This design was run with a modified .lib file in place of the original IHP SG13G2 PDK's. Gate delays, capacitances and power were changed (see the excerpt below), so these are not the results of the original IHP SG13G2. The PDK's .lef, .gds and wire RC files are unchanged.

--- src/rtl/smart_led_rgb_pwm_pkg.sv ---
// Shared types and constants for the smart-LED colour capture / PWM slice.
package smart_led_rgb_pwm_pkg;

  typedef enum logic [1:0] {
    IDLE    = 2'd0,
    RECEIVE = 2'd1,
    FORWARD = 2'd2
  } led_state_e;

  localparam int DEF_COLOR_BITS = 8;
  localparam int FRAME_BITS     = 3 * DEF_COLOR_BITS;

  // Channel slots inside a frame: G arrives first, so it sits at the top.
  localparam int CH_G = 2;
  localparam int CH_R = 1;
  localparam int CH_B = 0;

  function automatic int frame_bits(input int color_bits);
    return 3 * color_bits;
  endfunction

endpackage

--- src/rtl/smart_led_pwm_channel.sv ---
// One PWM lane: shadow duty reloaded only on counter wrap, registered compare.
// Optional square-law gamma on the shadow load when SMART_LED_GAMMA_EN is defined.
module smart_led_pwm_channel
  import smart_led_rgb_pwm_pkg::*;
#(
  parameter int COLOR_BITS = DEF_COLOR_BITS
) (
  input  logic                  clk,
  input  logic                  rst_n,
  input  logic [COLOR_BITS-1:0] count,
  input  logic                  wrap,
  input  logic [COLOR_BITS-1:0] color,
  output logic                  pwm
);

  logic [COLOR_BITS-1:0] duty;
  logic [COLOR_BITS-1:0] shadow;

`ifdef SMART_LED_GAMMA_EN
  logic [2*COLOR_BITS-1:0] color_ext;
  logic [2*COLOR_BITS-1:0] color_sq;
  assign color_ext = {{COLOR_BITS{1'b0}}, color};
  assign color_sq  = color_ext * color_ext;
  assign duty      = color_sq[2*COLOR_BITS-1:COLOR_BITS];
`else
  assign duty = color;
`endif

  // Reloading only at the wrap keeps every period glitch-free.
  always_ff @(posedge clk or negedge rst_n) begin
    if (!rst_n) begin
      shadow <= '0;
      pwm    <= 1'b0;
    end else begin
      if (wrap) shadow <= duty;
      pwm <= (count < shadow);
    end
  end

endmodule

--- src/rtl/smart_led_rgb_pwm.sv ---
// Smart-LED receive tail: captures the first G,R,B frame, forwards later bits
// down the chain and drives three PWM outputs. Gamma option: SMART_LED_GAMMA_EN.
module smart_led_rgb_pwm
  import smart_led_rgb_pwm_pkg::*;
#(
  parameter int COLOR_BITS = DEF_COLOR_BITS
) (
  input  logic                  clk,
  input  logic                  rst_n,
  input  logic                  in_clk,
  input  logic                  in_data,
  input  logic                  in_sync,
  output logic                  out_clk,
  output logic                  out_data,
  output logic                  frame_done,
  output logic [COLOR_BITS-1:0] color_g,
  output logic [COLOR_BITS-1:0] color_r,
  output logic [COLOR_BITS-1:0] color_b,
  output logic                  pwm_g,
  output logic                  pwm_r,
  output logic                  pwm_b
);

  localparam int FB = frame_bits(COLOR_BITS);
  localparam int CW = $clog2(FB + 1);

  led_state_e                   state, state_nxt;
  logic [FB-1:0]                shift;
  logic [CW-1:0]                bit_cnt;
  logic                         strobe_rx, last_bit, latch_pend;
  logic [2:0][COLOR_BITS-1:0]   color;
  logic [COLOR_BITS-1:0]        pwm_cnt;
  logic                         pwm_wrap;
  logic [2:0]                   pwm;

  assign strobe_rx = (state == RECEIVE) && in_clk;
  assign last_bit  = strobe_rx && (bit_cnt == CW'(FB - 1));

  always_comb begin
    state_nxt = state;
    case (state)
      IDLE:    if (in_sync) state_nxt = RECEIVE;
      RECEIVE: begin
        // A final strobe coinciding with sync drop still completes the frame.
        if (last_bit)      state_nxt = in_sync ? FORWARD : IDLE;
        else if (!in_sync) state_nxt = IDLE;
      end
      FORWARD: if (!in_sync) state_nxt = IDLE;
      default: state_nxt = IDLE;
    endcase
  end

  always_ff @(posedge clk or negedge rst_n) begin
    if (!rst_n) state <= IDLE;
    else        state <= state_nxt;
  end

  always_ff @(posedge clk or negedge rst_n) begin
    if (!rst_n) begin
      shift   <= '0;
      bit_cnt <= '0;
    end else if (state == IDLE) begin
      bit_cnt <= '0;
    end else if (strobe_rx) begin
      shift   <= {shift[FB-2:0], in_data};
      bit_cnt <= bit_cnt + 1'b1;
    end
  end

  // The packed colour array has the same G,R,B layout as the shift register.
  always_ff @(posedge clk or negedge rst_n) begin
    if (!rst_n) begin
      latch_pend <= 1'b0;
      frame_done <= 1'b0;
      color      <= '0;
    end else begin
      latch_pend <= last_bit;
      frame_done <= latch_pend;
      if (latch_pend) color <= shift;
    end
  end

  always_ff @(posedge clk or negedge rst_n) begin
    if (!rst_n) begin
      out_clk  <= 1'b0;
      out_data <= 1'b0;
    end else begin
      out_clk <= (state == FORWARD) && in_clk;
      if ((state == FORWARD) && in_clk) out_data <= in_data;
    end
  end

  always_ff @(posedge clk or negedge rst_n) begin
    if (!rst_n) pwm_cnt <= '0;
    else        pwm_cnt <= pwm_cnt + 1'b1;
  end

  assign pwm_wrap = &pwm_cnt;

  for (genvar i = 0; i < 3; i++) begin : g_ch
    smart_led_pwm_channel #(.COLOR_BITS(COLOR_BITS)) u_ch (
      .clk   (clk),
      .rst_n (rst_n),
      .count (pwm_cnt),
      .wrap  (pwm_wrap),
      .color (color[i]),
      .pwm   (pwm[i])
    );
  end

  assign color_g = color[CH_G];
  assign color_r = color[CH_R];
  assign color_b = color[CH_B];
  assign pwm_g   = pwm[CH_G];
  assign pwm_r   = pwm[CH_R];
  assign pwm_b   = pwm[CH_B];

endmodule

--- config.mk ---
export PLATFORM = ihp-sg13g2
export DESIGN_NAME = smart_led_rgb_pwm
export DESIGN_NICKNAME = d
export VERILOG_FILES = /design/src/rtl/smart_led_rgb_pwm_pkg.sv /design/src/rtl/smart_led_pwm_channel.sv /design/src/rtl/smart_led_rgb_pwm.sv
export SDC_FILE = /design/constraint.sdc
export NUM_CORES = 1
export LEC_CHECK = 0
export ABC_AREA = 1
export BUFFER_PORTS_ARGS = -buffer_cell sg13g2_buf_2
export CAP_MARGIN = 30
export CORE_ASPECT_RATIO = 1.5
export CORE_UTILIZATION = 50
export DETAILED_ROUTE_END_ITERATION = 8
export LIB_FILES = /design/modified/sg13g2_stdcell_typ_1p20V_25C.lib
export PLACE_DENSITY = 0.77
export SKIP_CTS_REPAIR_TIMING = 1
export SYNTH_ARGS = -nofsm -noshare
export SYNTH_HDL_FRONTEND = slang
export SYNTH_HIERARCHICAL = 1
export SYNTH_SLANG_ARGS = --single-unit
--- constraint.sdc ---
create_clock -name clk -period 2 [get_ports clk]
set_clock_uncertainty 0.15 [all_clocks]
set_input_delay 0.1 -clock clk [delete_from_list [all_inputs] [get_ports clk]]
set_output_delay 0.1 -clock clk [all_outputs]
set_load 0.05 [all_outputs]
--- ihp-sg13g2_excerpts/config.mk ---
# Excerpt of ihp-sg13g2/config.mk
# A value set with ?= is a default, which the design's own settings replace.
export DONT_USE_CELLS += \
sg13g2_lgcp_1 \
sg13g2_sighold \
sg13g2_slgcp_1 \
sg13g2_dfrbp_2
export MIN_ROUTING_LAYER    ?= Metal2
export MAX_ROUTING_LAYER    ?= Metal5
--- ihp-sg13g2_excerpts/tech.lef ---
# Excerpt of ihp-sg13g2/lef/sg13g2_tech.lef
LAYER Metal1
  TYPE ROUTING ;
  DIRECTION HORIZONTAL ;
  PITCH 0.42 ;
  WIDTH 0.16 ;
END Metal1
LAYER Metal2
  TYPE ROUTING ;
  DIRECTION VERTICAL ;
  PITCH 0.48 ;
  WIDTH 0.20 ;
END Metal2
LAYER Metal3
  TYPE ROUTING ;
  DIRECTION HORIZONTAL ;
  PITCH 0.42 ;
  WIDTH 0.20 ;
END Metal3
LAYER Metal4
  TYPE ROUTING ;
  DIRECTION VERTICAL ;
  PITCH 0.48 ;
  WIDTH 0.20 ;
END Metal4
LAYER Metal5
  TYPE ROUTING ;
  DIRECTION HORIZONTAL ;
  PITCH 0.42 ;
  WIDTH 0.20 ;
END Metal5
# Excerpt of ihp-sg13g2/lef/sg13g2_stdcell.lef
SITE CoreSite
  CLASS CORE ;
  SIZE 0.48 BY 3.78 ;
END CoreSite
--- ihp-sg13g2_excerpts/setRC.tcl ---
# Excerpt of ihp-sg13g2/setRC.tcl
# Resistance in kohm and capacitance in pF, per um of wire. Final timing uses extracted values instead.
set_layer_rc -layer Metal2 -resistance 2.53519E-03 -capacitance 1.69121E-04
set_layer_rc -layer Metal3 -resistance 1.54329E-03 -capacitance 1.82832E-04
set_layer_rc -layer Metal4 -resistance 6.31424E-04 -capacitance 1.66454E-04
set_layer_rc -layer Metal5 -resistance 6.84051E-04 -capacitance 8.57431E-05
set_wire_rc -signal -resistance 2.07259E-03 -capacitance 1.73072E-04
set_wire_rc -clock -resistance 2.48603E-03 -capacitance 1.44812E-04
--- ihp-sg13g2_excerpts/modified/cells.lib ---
/* modified .lib (not the original values) */
/* An excerpt, not the whole library; the values are the modified ones that the flow read. Cells:
   for some kinds of gate, the type with the most total area after synthesis (run 1). Some cells of
   the worst setup path after layout (run 1) are included. Delay tables are given for some arcs of
   that path, cut to the rows and columns near its slews and loads. Of an arc's conditions, only
   those that set its delay on the path are kept. The other tables are samples, cut to their first
   index points. Everything else is left out. */
/* /design/modified/sg13g2_stdcell_typ_1p20V_25C.lib (modified) */
library (sg13g2_stdcell_typ_1p20V_25C) {
  delay_model : table_lookup;
  capacitive_load_unit (1,pf);
  leakage_power_unit : "1pW";
  time_unit : "1ns";
  voltage_unit : "1V";
  nom_voltage : 1.2;
  power_lut_template (POWER_7x7ds1) {
    variable_1 : input_transition_time;
    variable_2 : total_output_net_capacitance;
  }
  lu_table_template (TIMING_DELAY_7x7ds1) {
    variable_1 : input_net_transition;
    variable_2 : total_output_net_capacitance;
  }
  power_lut_template (passive_POWER_7x1ds1) {
    variable_1 : input_transition_time;
  }
  cell (sg13g2_a21oi_1) {
    area : 9.072;
    cell_leakage_power : 88.1473;
    pin (Y) {
      direction : "output";
      function : "!((A1*A2)+B1)";
      timing () {
        related_pin : "A1";
        timing_sense : negative_unate;
        timing_type : combinational;
        cell_rise (TIMING_DELAY_7x7ds1) {
          index_1 ("0.0186, 0.0966, 0.174");
          index_2 ("0.001, 0.0234, 0.039");
          values ( \
            "0.032368, 0.123305, 0.185428", \
            "0.050127, 0.145702, 0.208117", \
            "0.0598483, 0.164532, 0.227741" \
          );
        }
      }
      internal_power () {
        related_pin : "B1";
        rise_power (POWER_7x7ds1) {
          index_1 ("0.0186, 0.0966, 0.174");
          index_2 ("0.001, 0.0234, 0.039");
          values ( \
            "0.00286621, 0.00343808, 0.00338533", \
            "0.00279024, 0.00312001, 0.0031814", \
            "0.00298706, 0.00302218, 0.00309823" \
          );
        }
      }
    }
    pin (A1) {
      direction : "input";
      capacitance : 0.002381;
    }
    pin (A2) {
      direction : "input";
      capacitance : 0.0024091;
    }
    pin (B1) {
      direction : "input";
      capacitance : 0.00227385;
    }
  }
  cell (sg13g2_buf_1) {
    area : 7.2576;
    pin (X) {
      direction : "output";
      function : "A";
      timing () {
        related_pin : "A";
        timing_sense : positive_unate;
        timing_type : combinational;
        cell_rise (TIMING_DELAY_7x7ds1) {
          index_1 ("0.0186, 0.0966");
          index_2 ("0.001, 0.0234, 0.039");
          values ( \
            "0.0387667, 0.0899457, 0.123935", \
            "0.06472, 0.116398, 0.150443" \
          );
        }
      }
    }
    pin (A) {
      direction : "input";
      capacitance : 0.00185598;
    }
  }
  cell (sg13g2_buf_2) {
    area : 9.072;
    cell_leakage_power : 168.837;
    pin (X) {
      direction : "output";
      function : "A";
    }
    pin (A) {
      direction : "input";
      capacitance : 0.00214779;
    }
  }
  cell (sg13g2_dfrbpq_1) {
    area : 48.9888;
    cell_leakage_power : 301.204;
    pin (Q) {
      direction : "output";
      function : "IQ";
      timing () {
        related_pin : "CLK";
        timing_sense : non_unate;
        timing_type : rising_edge;
        cell_rise (TIMING_DELAY_7x7ds1) {
          index_1 ("0.0186, 0.0966");
          index_2 ("0.0234, 0.039, 0.0648");
          values ( \
            "0.217125, 0.259575, 0.330007", \
            "0.254508, 0.297071, 0.367153" \
          );
        }
      }
    }
    pin (CLK) {
      direction : "input";
      capacitance : 0.0026312;
      internal_power () {
        rise_power (passive_POWER_7x1ds1) {
          index_1 ("0.0186, 0.0966, 0.174");
          values ( \
            "0.0107154, 0.0103407, 0.0103663" \
          );
        }
      }
    }
    pin (D) {
      direction : "input";
      capacitance : 0.00134864;
    }
    pin (RESET_B) {
      direction : "input";
      capacitance : 0.00483233;
    }
    ff (IQ,IQN) {
      clear : "RESET_B'";
      clocked_on : "CLK";
      next_state : "D";
    }
  }
  cell (sg13g2_inv_1) {
    area : 5.4432;
    cell_leakage_power : 64.2633;
    pin (Y) {
      direction : "output";
      function : "!(A)";
      timing () {
        related_pin : "A";
        timing_sense : negative_unate;
        timing_type : combinational;
        cell_rise (TIMING_DELAY_7x7ds1) {
          index_1 ("0.0186, 0.0966, 0.174");
          index_2 ("0.001, 0.0234, 0.039");
          values ( \
            "0.0183026, 0.0755582, 0.114042", \
            "0.0354517, 0.113367, 0.153384", \
            "0.0440188, 0.143317, 0.188001" \
          );
        }
      }
    }
    pin (A) {
      direction : "input";
      capacitance : 0.00266673;
    }
  }
  cell (sg13g2_mux2_1) {
    area : 18.144;
    cell_leakage_power : 234.022;
    pin (X) {
      direction : "output";
      function : "(!S*A0)+(S*A1)";
      timing () {
        related_pin : "A0";
        timing_sense : positive_unate;
        timing_type : combinational;
        cell_rise (TIMING_DELAY_7x7ds1) {
          index_1 ("0.0186, 0.0966");
          index_2 ("0.001, 0.0234, 0.039");
          values ( \
            "0.074652, 0.141382, 0.183326", \
            "0.108209, 0.175254, 0.217289" \
          );
        }
      }
    }
    pin (A0) {
      direction : "input";
      capacitance : 0.00308641;
    }
    pin (A1) {
      direction : "input";
      capacitance : 0.00320192;
    }
    pin (S) {
      direction : "input";
      capacitance : 0.00560584;
    }
  }
  cell (sg13g2_nand2_1) {
    area : 7.2576;
    cell_leakage_power : 46.31;
    pin (Y) {
      direction : "output";
      function : "!(A*B)";
    }
    pin (A) {
      direction : "input";
      capacitance : 0.00317452;
    }
    pin (B) {
      direction : "input";
      capacitance : 0.00327593;
    }
  }
  cell (sg13g2_nand3_1) {
    area : 9.072;
    pin (Y) {
      direction : "output";
      function : "!(A*B*C)";
      timing () {
        related_pin : "B";
        timing_sense : negative_unate;
        timing_type : combinational;
        cell_fall (TIMING_DELAY_7x7ds1) {
          index_1 ("0.0186, 0.0966, 0.174, 0.3294");
          index_2 ("0.001, 0.0234");
          values ( \
            "0.0373204, 0.13205", \
            "0.0555106, 0.156145", \
            "0.0675058, 0.178228", \
            "0.0836794, 0.215969" \
          );
        }
      }
    }
    pin (A) {
      direction : "input";
      capacitance : 0.00316775;
    }
    pin (B) {
      direction : "input";
      capacitance : 0.00331044;
    }
    pin (C) {
      direction : "input";
      capacitance : 0.00327709;
    }
  }
  cell (sg13g2_nor2_1) {
    area : 7.2576;
    cell_leakage_power : 58.8757;
    pin (Y) {
      direction : "output";
      function : "!(A+B)";
      internal_power () {
        related_pin : "B";
        rise_power (POWER_7x7ds1) {
          index_1 ("0.0186, 0.0966, 0.174");
          index_2 ("0.001, 0.0234");
          values ( \
            "0.00285555, 0.00338965", \
            "0.00274891, 0.00306585", \
            "0.0029459, 0.00303757" \
          );
        }
      }
    }
    pin (A) {
      direction : "input";
      capacitance : 0.00276702;
    }
    pin (B) {
      direction : "input";
      capacitance : 0.00265634;
    }
  }
  cell (sg13g2_nor3_2) {
    area : 16.3296;
    pin (Y) {
      direction : "output";
      function : "!(A+B+C)";
      timing () {
        related_pin : "C";
        timing_sense : negative_unate;
        timing_type : combinational;
        cell_rise (TIMING_DELAY_7x7ds1) {
          index_1 ("0.0186, 0.0966, 0.174");
          index_2 ("0.001, 0.0468");
          values ( \
            "0.0333345, 0.182539", \
            "0.0500597, 0.203644", \
            "0.0603296, 0.225683" \
          );
        }
      }
    }
    pin (A) {
      direction : "input";
      capacitance : 0.00524132;
    }
    pin (B) {
      direction : "input";
      capacitance : 0.00523414;
    }
    pin (C) {
      direction : "input";
      capacitance : 0.00507038;
    }
  }
  cell (sg13g2_o21ai_1) {
    area : 9.072;
    cell_leakage_power : 73.4512;
    pin (Y) {
      direction : "output";
      function : "!((A1+A2)*B1)";
      timing () {
        related_pin : "B1";
        timing_sense : negative_unate;
        timing_type : combinational;
        when : "(!A1 * A2)";
        cell_rise (TIMING_DELAY_7x7ds1) {
          index_1 ("0.0186, 0.0966");
          index_2 ("0.001, 0.0234");
          values ( \
            "0.0214933, 0.0851677", \
            "0.0409934, 0.12075" \
          );
        }
      }
    }
    pin (A1) {
      direction : "input";
      capacitance : 0.00273096;
    }
    pin (A2) {
      direction : "input";
      capacitance : 0.00270589;
    }
    pin (B1) {
      direction : "input";
      capacitance : 0.0025998;
    }
  }
  cell (sg13g2_xor2_1) {
    area : 14.5152;
    cell_leakage_power : 192.21;
    pin (X) {
      direction : "output";
      function : "(A^B)";
      timing () {
        related_pin : "A";
        timing_sense : non_unate;
        timing_type : combinational;
        cell_rise (TIMING_DELAY_7x7ds1) {
          index_1 ("0.0186, 0.0966");
          index_2 ("0.001, 0.0234, 0.039");
          values ( \
            "0.062837, 0.204014, 0.300705", \
            "0.0934534, 0.239431, 0.336437" \
          );
        }
      }
    }
    pin (A) {
      direction : "input";
      capacitance : 0.00614744;
    }
    pin (B) {
      direction : "input";
      capacitance : 0.0054951;
    }
  }
}
(results with the modified .lib)
The excerpt's cells in the synthesized netlist (run 1)

Instances and area:

| cell                         | count | total area (sq um) |
|---|---|---|
| dfrbpq_1                     | 94    | 4604.9 |
| nor2_1                       | 82    | 595.1 |
| a21oi_1                      | 52    | 471.7 |
| nand2_1                      | 55    | 399.2 |
| inv_1                        | 58    | 315.7 |
| o21ai_1                      | 25    | 226.8 |
| buf_2                        | 10    | 90.7 |
| mux2_1                       | 5     | 90.7 |
| buf_1                        | 7     | 50.8 |
| nor3_2                       | 3     | 49.0 |
| nand3_1                      | 5     | 45.4 |
| xor2_1                       | 1     | 14.5 |
| types not in the excerpt (8) | 37    | 353.6 |
| total                        | 434   | 7308.2 |

Slew, load and delay along the final worst setup path (run 1)

With extracted wires. A load is pins plus wire; the timer also models wire resistance, so a delay can differ from the table's value at that load.

Path type: reg2reg
Clock arrival at the launching flip-flop: 0.1981 ns

Arc by arc:

| cell     | arc    | transitions | input wire delay (ns) | input slew (ns) | load (pF) | arc delay (ns) | arrival at the output (ns) |
|---|---|---|---|---|---|---|---|
| dfrbpq_1 | CLK->Q | rise->rise  | 0.0000                | 0.0193          | 0.0312    | 0.2385         | 0.4366 |
| nand3_1  | B->Y   | rise->fall  | 0.0004                | 0.1295          | 0.0137    | 0.1200         | 0.5571 |
| nor3_2   | C->Y   | fall->rise  | 0.0002                | 0.1010          | 0.0216    | 0.1200         | 0.6773 |
| nand3_1  | A->Y   | rise->fall  | 0.0002                | 0.1232          | 0.0106    | 0.0989         | 0.7764 |
| nor2_1   | B->Y   | fall->rise  | 0.0000                | 0.0867          | 0.0225    | 0.1388         | 0.9152 |
| buf_2    | A->X   | rise->rise  | 0.0004                | 0.1457          | 0.0317    | 0.1223         | 1.0379 |
| buf_1    | A->X   | rise->rise  | 0.0007                | 0.0595          | 0.0207    | 0.0975         | 1.1361 |
| buf_1    | A->X   | rise->rise  | 0.0001                | 0.0716          | 0.0311    | 0.1246         | 1.2608 |
| nand2_1  | A->Y   | rise->fall  | 0.0001                | 0.1032          | 0.0044    | 0.0502         | 1.3111 |
| o21ai_1  | B1->Y  | fall->rise  | 0.0000                | 0.0358          | 0.0042    | 0.0353         | 1.3465 |

Data arrival time: 1.3465 ns
Required time: 1.9298 ns
Path slack: 0.5833 ns

(results with the modified .lib)
==> summary.log, run 1 <==
qor: run_status.status finished, violations left
qor: run_status.violated_checks max-fanout violations
qor: power_and_ir_drop.total_switching_power 0.601 mW
qor: power_and_ir_drop.internal-power 3.58 mW
qor: drt.metal3_wirelength 3930 µm
qor: logic_synthesis.post_synth_inst_count 434
qor: worst_hold_path.hp-class reg2reg
qor: worst_setup_path.end_kind flop
qor: logic_synthesis.synth_area 0.00731 mm²
qor: place.numPortBuffers 34
qor: sta.setup_violations 0
qor: floorplanning.coreArea 0.0141 mm²
qor: floorplanning.tapCellCount 0
qor: worst_setup_path.worstPathRequired 1.93 ns
qor: sta.timing.final.ws_setup 0.583 ns
qor: floorplanning.start_util 0.517
qor: worst_setup_path.critical-path-top-delay-family simple AND/OR/NAND/NOR gates
qor: place.gp_weighted_congestion 0.446
qor: sta.maxSlewHeadroom 0.934
qor: global_route.grt_pass1_vias 2914
qor: sta.period_share 0.708
qor: sta.timing.fmax 706 MHz
qor: global_route.grt_remaining_overflow 0
qor: sta.slew_violations 0
qor: global_route.grt_antenna_before_repair 0
qor: power_and_ir_drop.power.density_cell_area 486 mW/mm²
qor: floorplanning.ioPinCount 35
qor: global_route.grtUsageTotal 0.0677
qor: cts.ctsLongestPathBuffers 2
qor: sta.timing.setup.tns 0 ns
qor: finish.insertedDiodeCount 0
qor: logic_synthesis.mappedNetlistNets 439
qor: power_and_ir_drop.leakage 375 nW
qor: sta.finalHoldViolCount 0
qor: logic_synthesis.synth_seq_cells 94
qor: logic_synthesis.synth_ff_type dfrbpq_1
qor: floorplanning.dieArea 0.0245 mm²
qor: worst_setup_path.delay_of_the_slowest_cell_on_the_worst_path 0.24 ns
qor: power_and_ir_drop.pwr-share-seq 0.622
qor: power_and_ir_drop.power.share.combinational 0.035
qor: place.pre_cts_ws 0.628 ns
qor: finish.drive_gt1_frac 0.128
qor: power_and_ir_drop.power.share.switching 0.144
qor: worst_setup_path.arrival_worst_endpoint 1.35 ns
qor: power_and_ir_drop.max-vdd-ir-drop 5.70 mV
qor: worst_setup_path.critical_path.startpoint_type flop
qor: power_and_ir_drop.power_frac_clock 0.343
qor: logic_synthesis.syn_avg_cell_area 16.8 µm²
qor: worst_setup_path.criticalPathCategory reg2reg
qor: drt.antenna_violating_nets_post_route 0
qor: global_route.pin_count_of_the_biggest_net_entering_global_routing 17
qor: logic_synthesis.synth_sequential_area_ratio 0.630
qor: drt.post_drt_via_cell_ratio 5.80
qor: cts.cts.reportedPaths.clkPinSlew 0.02 ns
qor: drt.wl_per_cell 21.7 µm
qor: cts.clock_sink_count 94
qor: worst_setup_path.crit_path_slowest_cell dfrbpq_1
qor: cts.cts_made_buffers 17
qor: sta.rsz0062_at_grt no
qor: global_route.wire_length_of_the_first_global_routing_pass 18300 µm
qor: drt.first_iter_violations 147
qor: worst_setup_path.crit_buf_inv 3
qor: sta.minimum_period_implied_by_the_final_worst_setup_slack 1.42 ns
qor: logic_synthesis.synth-warning-count 6
qor: job.max-cap-violations 0
qor: drt.drc 0
qor: cts.clock_tree.htree_level_count 4
qor: place.post-dp-hpwl 8560 µm
qor: drt.detail_route.wirelength.metal2 6710 µm
qor: sta.worst_hold_slack 0.104 ns
qor: finish.nNetsFinal 520
qor: worst_setup_path.worstPathMaxFanout 8
qor: floorplanning.core.rowCount 38
qor: drt.drt_first_pass_iters 4
qor: floorplanning.die_h 183 µm
qor: cts.clock_latency 0.21 ns
qor: worst_setup_path.crit_path_cell_trace nand3_1 -> nor3_2 -> nand3_1 -> nor2_1 -> buf_2 -> buf_1 -> buf_1 -> nand2_1 -> o21ai_1
qor: cts.cts-root-buf buf_8
qor: floorplanning.die_width 134 µm
qor: drt.metal4RoutedLength 507 µm
qor: cts.tritoncts built
qor: drt.route.final.wire_length 11200 µm
qor: finish.flow.area_growth_from_synthesis 17.7%
qor: sta.drv_fanout 1
qor: sta.worst-slew-pin-transition 0.165 ns
qor: drt.vias 2988
qor: logic_synthesis.netlist-cell-type-count 20
[power groups by stage]
| stage | clock [mW] | sequential [mW] | combinational (mW) |
|---|---|---|---|
| after floorplan | 0 | 2.61 | 0.0859 |
| after global placement | 0 | 2.61 | 0.138 |
| after detailed placement | 0 | 2.61 | 0.145 |
| after CTS | 1.46 | 2.60 | 0.146 |
| after global routing | 1.52 | 2.61 | 0.173 |
| final | 1.43 | 2.60 | 0.148 |
[through the flow]
stage               total power [mW]  instance area (µm²)   util  std cells
detailed placement              2.76                 7770  0.550        492
finish                          4.18                 8600  0.608        515
global placement                2.75                 7770  0.550        492
global route                    4.30                 8600  0.608        515
CTS                             4.21                 8530  0.604        511
floorplan                       2.69                 7310      -        434
[routing by layer]
metal   track usage  share of wire
Metal2        0.192           0.60
Metal3       0.0858           0.35
Metal4      0.00527          0.045
Metal5            0              0
[layout make-up]
type                            instances  area, µm²
Timing Repair Buffer                   79        673
Clock inverter                          2       10.9
Fill cell                             706       5530
Sequential cell                        94       4600
Multi-Input combinational cell        259       2200
Inverter                               64        359
Clock buffer                           17        749
[placed cells by master, fill, tap and decap left out]
master	n
nor3_1	5
a21oi_1	52
nor2_1	82
buf_2	35
nand2b_1	7
buf_16	16
nor2b_1	7
o21ai_1	25
nand4_1	1
dfrbpq_1	94
buf_1	40
nand2_2	1
nor3_2	3
xor2_1	1
nand2_1	55
buf_8	1
inv_1	60
inv_2	6
nor2b_2	4
dlygate4sd3_1	4
nand3_1	5
a22oi_1	6
mux2_1	5
[worst min-delay path, stage by stage (launching register included)]
cell	delay, ns
dfrbpq_1	0.17
nand2b_1	0.03
nand2_1	0.03
[cell families after synthesis]
logic type | synth area share
AO/OA/AOI/OAI | 0.104
buffers and inverters | 0.0685
AND/OR/NAND/NOR | 0.182
flip-flops | 0.630
XOR/XNOR | 0.00199
multiplexers | 0.0124
[path summary, 6_finish.rpt]
kind / startpoint / to / slack, ns / depth (start not counted)
worst min-delay path: g_ch[2].u_ch/shadow[7]$_DFFE_PN0P_ / g_ch[2].u_ch/pwm$_DFF_PN0_ / 0.10 / 2
worst min register to register: g_ch[2].u_ch/shadow[7]$_DFFE_PN0P_ / g_ch[2].u_ch/pwm$_DFF_PN0_ / 0.10 / 2
worst max-delay path: pwm_cnt[2]$_DFF_PN0_ / g_ch[0].u_ch/shadow[7]$_DFFE_PN0P_ / 0.58 / 9
min in group asynchronous: rst_n / shift[21]$_DFFE_PN0P_ / 0.21 / 2
worst max register to register: pwm_cnt[2]$_DFF_PN0_ / g_ch[0].u_ch/shadow[7]$_DFFE_PN0P_ / 0.58 / 9
max in group asynchronous: rst_n / shift[15]$_DFFE_PN0P_ / 0.95 / 5
[cells in the mapped netlist (5+ instances only)]
| cell type | count | area [µm²] |
|---|---|---|
| dfrbpq_1 | 94 | 4600 |
| nand3_1 | 5 | 45.4 |
| nand2_1 | 55 | 399 |
| nor2b_1 | 7 | 63.5 |
| a21oi_1 | 52 | 472 |
| inv_2 | 6 | 43.5 |
| inv_1 | 58 | 316 |
| buf_1 | 7 | 50.8 |
| nor3_1 | 5 | 45.4 |
| o21ai_1 | 25 | 227 |
| nand2b_1 | 7 | 63.5 |
| buf_2 | 10 | 90.7 |
| nor2_1 | 82 | 595 |
| mux2_1 | 5 | 90.7 |
| a22oi_1 | 6 | 65.1 |
[state kept, by name (all words and copies together), names as in the netlist]
name and cells:
g_ch.u_ch/shadow 24, shift 24, color_b 8, color_g 8, color_r 8, pwm_cnt 8, bit_cnt 5, g_ch.u_ch/pwm 3
state 2, frame_done 1, latch_pend 1, out_clk 1, out_data 1
No activity file was read; power rests on OpenSTA's default activity.
==> run 2: changes to the inputs <==
Settings changed: PLACE_DENSITY 0.77 to 0.8.
Clock period 2 ns to 1.3 ns, I/O delays scaled along.
(results with the modified .lib)
==> summary.log, run 2 (synthesis gave the netlist of run 1 again) <==
qor: worst_hold_path.hp-start bit_cnt[4]$_DFFE_PN0P_
qor: floorplanning.die_h 183 µm [unchanged]
qor: job.max-cap-violations 0 [unchanged]
qor: finish.area.sequential 0.00460 mm² [unchanged]
qor: global_route.grt_remaining_overflow 0 [unchanged]
qor: cts.cts-root-buf buf_8
qor: worst_setup_path.end_kind flop
qor: sta.rsz0062_at_grt no
qor: worst_setup_path.cpMostUsedCell nand3_1
qor: drt.vias 3043 [+1.8%]
qor: cts.clock_latency 0.20 ns [about the same]
qor: floorplanning.die_width 134 µm [unchanged]
qor: floorplanning.dieArea 0.0245 mm² [unchanged]
qor: finish.nNetsFinal 528 [+1.5%]
qor: floorplanning.core.rowCount 38 [unchanged]
qor: global_route.pin_count_of_the_biggest_net_entering_global_routing 17 [unchanged]
qor: drt.route.final.wire_length 11600 µm [+4.4%]
qor: power_and_ir_drop.power.density_cell_area 744 mW/mm² [+53%]
qor: drt.first_iter_violations 171 [+16%]
qor: worst_hold_path.holdPathEnd bit_cnt[4]$_DFFE_PN0P_
qor: floorplanning.coreArea 0.0141 mm² [unchanged]
qor: global_route.grt_antenna_before_repair 0 [unchanged]
qor: floorplanning.ioPinCount 35 [unchanged]
qor: cts.tritoncts built
qor: finish.drive_gt1_frac 0.126 [-0.00196]
qor: worst_setup_path.arrival_worst_endpoint 1.13 ns [-0.22 ns]
qor: finish.flow.area_growth_from_synthesis 18.5%
qor: cts.cts.reportedPaths.clkPinSlew 0.02 ns [about the same]
qor: sta.timing.setup.tns 0 ns [unchanged]
qor: drt.drc 0 [unchanged]
qor: power_and_ir_drop.max-vdd-ir-drop 6.02 mV [+5.5%]
qor: sta.drv_fanout 1 [unchanged]
qor: drt.antenna_violating_nets_post_route 0 [unchanged]
qor: worst_hold_path.worstHoldPathCells 1 [-1]
qor: sta.worst-slew-pin-transition 0.219 ns [+0.0537 ns]
qor: floorplanning.start_util 0.517 [unchanged]
qor: global_route.grtUsageTotal 0.0702 [+0.00252]
qor: finish.fillerInstances 717 [+1.6%]
qor: power_and_ir_drop.power_frac_clock 0.343 [about the same]
qor: drt.drt_first_pass_iters 4 [unchanged]
qor: finish.largest_registers g_ch.u_ch/shadow: 24 flops, shift: 24 flops
qor: worst_setup_path.worstPathRequired 1.22 ns [-0.71 ns]
qor: worst_setup_path.delay_of_the_slowest_cell_on_the_worst_path 0.17 ns [-0.07 ns]
qor: sta.setup_violations 0 [unchanged]
qor: sta.minimum_period_implied_by_the_final_worst_setup_slack 1.21 ns [-0.209 ns]
qor: power_and_ir_drop.leakage 366 nW [-2.3%]
qor: power_and_ir_drop.power.share.switching 0.145 [+0.00143]
qor: sta.finalHoldViolCount 0 [unchanged]
qor: sta.timing.fmax 828 MHz [+17%]
qor: worst_setup_path.crit_path_slowest_cell dfrbpq_1
qor: place.numPortBuffers 34 [unchanged]
qor: drt.post_drt_via_cell_ratio 5.82 [+0.28%]
qor: worst_setup_path.r2r_end g_ch[2].u_ch/shadow[5]$_DFFE_PN0P_
qor: worst_setup_path.rr_startpoint pwm_cnt[1]$_DFF_PN0_
qor: power_and_ir_drop.power.share.combinational 0.036 [about the same]
qor: global_route.wire_length_of_the_first_global_routing_pass 18900 µm [+3.1%]
qor: cts.clock_tree.htree_level_count 4 [unchanged]
qor: cts.clock_sink_count 94 [unchanged]
qor: place.gp_weighted_congestion 0.458 [+2.7%]
qor: worst_setup_path.timing.reg2reg.setup_slack 0.09 ns [-0.49 ns]
qor: power_and_ir_drop.internal-power 5.51 mW [+54%]
qor: power_and_ir_drop.pwr-share-seq 0.621 [about the same]
qor: worst_setup_path.worstPathMaxFanout 8 [unchanged]
qor: cts.cts_made_buffers 17 [unchanged]
qor: worst_setup_path.criticalPathCategory reg2reg
qor: power_and_ir_drop.total_switching_power 0.936 mW [+56%]
qor: finish.layout.cells.most_common_list 94 x dfrbpq_1, 82 x nor2_1, 60 x inv_1
qor: sta.slew_violations 0 [unchanged]
qor: finish.insertedDiodeCount 0 [unchanged]
qor: cts.ctsLongestPathBuffers 2 [unchanged]
qor: worst_hold_path.hp-class reg2reg
qor: global_route.grt_pass1_vias 2979 [+2.2%]
qor: worst_setup_path.ff2ff_path_depth 8 [-1]
qor: sta.maxSlewHeadroom 0.913 [-0.0214]
qor: finish.multi_input_comb_area 0.00220 mm² [unchanged]
qor: run_status.status finished, violations left
qor: drt.wl_per_cell 22.3 µm [+2.8%]
qor: floorplanning.tapCellCount 0 [unchanged]
qor: sta.worst_hold_slack 0.0996 ns [-0.00409 ns]
qor: run_status.violated_checks max-fanout violations
qor: worst_setup_path.crit_path_cell_trace nand3_1 -> nor3_2 -> nand3_1 -> nor2_1 -> buf_1 -> buf_2 -> nand2_1 -> o21ai_1
qor: worst_setup_path.critical_path.startpoint_type flop
qor: place.post-dp-hpwl 8780 µm [+2.6%]
qor: finish.final_common_cell dfrbpq_1
qor: sta.period_share 0.929 [+0.221]
run 2: changes by cell type in the layout (fill, tap and decap cells not counted), sizes merged:
cell	delta
buf	+8
run 2: per-layer routing:
metal	GRT usage	routed length, µm
Metal4	0	343
Metal3	0.0853	3970
Metal2	0.210	7330
Metal5	0	0
run 2: how the worst max path moves through the flow:
stage | from | to | slack [ns] | cells past startpoint
2_1_floorplan | pwm_cnt[1]$_DFF_PN0_ | g_ch[0].u_ch/shadow[1]$_DFFE_PN0P_ | 0.22 | 8
4_1_cts | pwm_cnt[1]$_DFF_PN0_ | g_ch[2].u_ch/shadow[5]$_DFFE_PN0P_ | 0.09 | 8
5_1_grt | pwm_cnt[1]$_DFF_PN0_ | g_ch[2].u_ch/shadow[5]$_DFFE_PN0P_ | 0.007 | 8
3_5_place_dp | pwm_cnt[1]$_DFF_PN0_ | g_ch[2].u_ch/shadow[5]$_DFFE_PN0P_ | 0.15 | 8
3_3_place_gp | pwm_cnt[1]$_DFF_PN0_ | g_ch[2].u_ch/shadow[5]$_DFFE_PN0P_ | 0.22 | 8
6_report | pwm_cnt[1]$_DFF_PN0_ | g_ch[2].u_ch/shadow[5]$_DFFE_PN0P_ | 0.09 | 8
run 2: critical path: cells and delay by family, from the launching register on:
kind | cells | cell delay (ns)
compound gates | 1 | 0.04
buf+inv | 2 | 0.24
flops | 1 | 0.17
simple gates | 5 | 0.48
run 2: layout make-up:
class,instances,share of cell area
Clock buffer,17,0.0865
Clock inverter,2,0.00126
Inverter,64,0.0415
Multi-Input combinational cell,259,0.254
Sequential cell,94,0.532
Timing Repair Buffer,87,0.0845
run 2: stage by stage:
step	cells	power (mW)	utilization	worst slack [ns]	cell area, µm²
after detailed placement	499	4.24	0.554	0.150	7820
after floorplan	434	4.15	-	0.216	7310
after global placement	499	4.23	0.554	0.222	7820
after CTS	518	6.47	0.607	0.0908	8580
final	523	6.44	0.613	0.0918	8660
after global routing	523	6.63	0.613	0.00721	8660
run 2: power by group through the flow:
stage	Sequential, mW	Clock [mW]	Combinational (mW)
4_1_cts	4.00	2.24	0.232
3_3_place_gp	4.01	0	0.217
2_1_floorplan	4.01	0	0.132
5_1_grt	4.01	2.35	0.274
3_5_place_dp	4.02	0	0.225
6_report	4.00	2.21	0.234
==> run 3: changes to the inputs <==
Settings changed: ABC_AREA 1 to default.
(results with the modified .lib)
==> summary.log, run 3 <==
qor: power_and_ir_drop.internal-power 5.71 mW [+3.6%]
qor: finish.insertedDiodeCount 0 [unchanged]
qor: cts.cts.reportedPaths.clkPinSlew 0.02 ns [about the same]
qor: drt.first_iter_violations 79 [-54%]
qor: drt.post_drt_via_cell_ratio 6.25 [+7.4%]
qor: place.post-dp-hpwl 8180 µm [-6.9%]
qor: worst_setup_path.critical_path.startpoint_type flop
qor: sta.rsz0062_at_grt no
qor: logic_synthesis.synth.largest_area_cell dfrbpq_1
qor: place.gp_weighted_congestion 0.471 [+2.8%]
qor: finish.layout.core_utilization 0.607 [-0.00512]
qor: power_and_ir_drop.power.share.combinational 0.037 [about the same]
qor: worst_setup_path.worstPathMaxFanout 7 [-1]
qor: drt.wl_per_cell 26.9 µm [+21%]
qor: finish.nNetsFinal 400 [-24%]
qor: place.numPortBuffers 34 [unchanged]
qor: sta.minimum_period_implied_by_the_final_worst_setup_slack 1.23 ns [+0.0182 ns]
qor: logic_synthesis.syn_avg_cell_area 23.3 µm² [+38%]
qor: power_and_ir_drop.pwr-share-seq 0.632 [+0.011]
qor: cts.clock_latency 0.20 ns [about the same]
qor: sta.timing.fmax 815 MHz [-1.5%]
qor: sta.worst-slew-pin-transition 0.237 ns [+0.0183 ns]
qor: power_and_ir_drop.power_frac_clock 0.330 [-0.013]
qor: logic_synthesis.synth_ff_type dfrbpq_1
qor: place.placed_cells 372 [-25%]
qor: sta.setup_violations 0 [unchanged]
qor: power_and_ir_drop.power.density_cell_area 777 mW/mm² [+4.3%]
qor: sta.worst_hold_slack 0.123 ns [+0.0236 ns]
qor: worst_setup_path.criticalPathCategory reg2reg
qor: logic_synthesis.synth_area_leaders dfrbpq_1 64%, mux2_1 17%, nand2b_1 2.8%, inv_1 1.6%, nand2_1 1.4%
qor: drt.detail_route.wirelength.metal2 6440 µm [-12%]
qor: sta.period_share 0.943 [+0.0140]
qor: power_and_ir_drop.max-vdd-ir-drop 7.02 mV [+17%]
qor: finish.flow.area_growth_from_synthesis 18.0%
qor: floorplanning.dieArea 0.0243 mm² [-0.75%]
qor: worst_setup_path.worstPathRequired 1.23 ns [about the same]
qor: cts.cts-root-buf buf_8
qor: logic_synthesis.post_synth_inst_count 311 [-28%]
qor: global_route.grt_pass1_vias 2522 [-15%]
qor: finish.fillerInstances 646 [-9.9%]
qor: sta.slew_violations 0 [unchanged]
qor: run_status.status finished, violations left
qor: global_route.grt_remaining_overflow 0 [unchanged]
qor: finish.largest_registers g_ch.u_ch/shadow: 24 flops, shift: 24 flops
qor: worst_hold_path.hp-class reg2reg
qor: cts.clock_tree.htree_level_count 4 [unchanged]
qor: drt.metal4RoutedLength 428 µm [+25%]
qor: drt.drt_first_pass_iters 4 [unchanged]
qor: worst_setup_path.arrival_worst_endpoint 1.16 ns [+0.03 ns]
qor: finish.layout.cells.most_common_list 94 x dfrbpq_1, 66 x mux2_1, 38 x buf_2
qor: place.area_of_placed_instances 0.00772 mm² [-1.4%]
qor: logic_synthesis.netlist-cell-type-count 27 [+35%]
qor: drt.vias 2468 [-19%]
qor: sta.timing.setup.tns 0 ns [unchanged]
qor: logic_synthesis.synthDominantCellAreaShare 0.636 [+0.00616]
qor: sta.maxSlewHeadroom 0.906 [-0.00730]
qor: global_route.grtUsageTotal 0.0644 [-0.00584]
qor: drt.drc 0 [unchanged]
qor: logic_synthesis.synthMostInstantiatedCell dfrbpq_1
qor: place.pre_cts_ws 0.0336 ns [-0.117 ns]
qor: floorplanning.die_width 133 µm [-0.36%]
qor: floorplanning.ioPinCount 35 [unchanged]
qor: power_and_ir_drop.total_switching_power 0.929 mW [-0.76%]
qor: floorplanning.core.rowCount 38 [unchanged]
qor: drt.metal3_wirelength 3740 µm [-5.8%]
qor: floorplanning.tapCellCount 0 [unchanged]
qor: logic_synthesis.synth-warning-count 6 [unchanged]
qor: sta.timing.final.ws_setup 0.0736 ns [-0.0182 ns]
qor: floorplanning.coreArea 0.0141 mm² [-0.49%]
qor: logic_synthesis.synth_seq_cells 94 [unchanged]
qor: power_and_ir_drop.power.share.switching 0.140 [-0.00526]
qor: logic_synthesis.synth_common_cells 94 x dfrbpq_1, 66 x mux2_1, 22 x nand2b_1
qor: power_and_ir_drop.totalPowerFinal 6.63 mW [+3.0%]
qor: drt.route.final.wire_length 10600 µm [-8.9%]
qor: logic_synthesis.synth_sequential_area_ratio 0.636 [+0.00616]
qor: job.max-cap-violations 0 [unchanged]
qor: power_and_ir_drop.leakage 389 nW [+6.1%]
qor: finish.layoutNonFillerInstCount 395 [-24%]
qor: run_status.violated_checks max-fanout violations
qor: cts.ctsLongestPathBuffers 2 [unchanged]
qor: global_route.wire_length_of_the_first_global_routing_pass 17000 µm [-9.9%]
qor: drt.antenna_violating_nets_post_route 0 [unchanged]
qor: sta.drv_fanout 1 [unchanged]
qor: floorplanning.die_h 182 µm [-0.39%]
qor: finish.final_area 0.00854 mm² [-1.3%]
qor: sta.finalHoldViolCount 0 [unchanged]
qor: global_route.pin_count_of_the_biggest_net_entering_global_routing 17 [unchanged]
qor: worst_setup_path.end_kind flop
qor: logic_synthesis.synth_area 0.00724 mm² [-0.97%]
qor: cts.cts_made_buffers 17 [unchanged]
qor: finish.final_common_cell dfrbpq_1
qor: finish.drive_gt1_frac 0.149 [+0.0232]
qor: global_route.grt_antenna_before_repair 0 [unchanged]
qor: cts.clock_sink_count 94 [unchanged]
qor: floorplanning.start_util 0.515 [-0.00250]
qor: logic_synthesis.mappedNetlistNets 316 [-28%]
qor: cts.tritoncts built
## run 3: changes by cell type after synthesis, sizes merged, moves of 5 or more
cell,previous run,this run
nor2b,11,3
a221oi,0,6
o21ai,25,11
mux2,5,69
a21oi,52,5
nand3b,0,5
nand2b,7,22
inv,64,21
nor2,82,7
nand3,5,11
nor3,8,3
nand2,56,14
## run 3: worst max-delay path, stage by stage (launching register included)
cell and delay, ns:
dfrbpq_1 0.17, and4_2 0.18, and4_1 0.18, and2_1 0.13, buf_2 0.12, mux2_2 0.18
## run 3: metal layers
| layer | vias to the layer above | share of wire | GRT usage |
|---|---|---|---|
| Metal1 | 1329 | - | - |
| Metal2 | 1086 | 0.61 | 0.181 |
| Metal3 | 53 | 0.35 | 0.0843 |
| Metal4 | 0 | 0.040 | 0.00379 |
| Metal5 | - | 0 | 0 |
## run 3: area by class of cell
class	instances	area, µm²	area share
clock buffer	17	749	0.0877
clock inverter	2	10.9	0.00127
inverter	21	114	0.0134
multi-input combinational	183	2390	0.280
sequential	94	4600	0.539
timing repair buffer	78	671	0.0786
## run 3: power groups by stage
stage          Clock [mW]  Combinational [mW]  Sequential, mW
4_1_cts              2.23               0.244            4.20
2_1_floorplan           0               0.178            4.18
3_5_place_dp            0               0.242            4.22
5_1_grt              2.35               0.270            4.22
3_3_place_gp            0               0.233            4.21
6_report             2.19               0.248            4.19
## run 3: path summary, 6_finish.rpt
check | cells past startpoint | start | slack [ns] | endpoint
max | 5 | pwm_cnt[1]$_DFF_PN0_ | 0.07 | g_ch[2].u_ch/shadow[0]$_DFFE_PN0P_
max reg2reg | 5 | pwm_cnt[1]$_DFF_PN0_ | 0.07 | g_ch[2].u_ch/shadow[0]$_DFFE_PN0P_
min | 2 | color_b[3]$_DFFE_PN0P_ | 0.12 | g_ch[0].u_ch/shadow[3]$_DFFE_PN0P_
min reg2reg | 2 | color_b[3]$_DFFE_PN0P_ | 0.12 | g_ch[0].u_ch/shadow[3]$_DFFE_PN0P_
min in group asynchronous | 2 | rst_n | 0.19 | out_clk$_DFF_PN0_
max in group asynchronous | 5 | rst_n | 0.42 | color_g[6]$_DFFE_PN0P_
## run 3: logic make-up (layout without fill, tap and decap cells)
family / after synthesis / after routing / synth area share
multiplexers: 69 / 69 / 0.174
flip-flops: 94 / 94 / 0.636
AO/OA/AOI/OAI: 29 / 29 / 0.0428
buffers and inverters: 34 / 118 / 0.0331
XOR/XNOR: 7 / 7 / 0.0140
AND/OR/NAND/NOR: 78 / 78 / 0.100
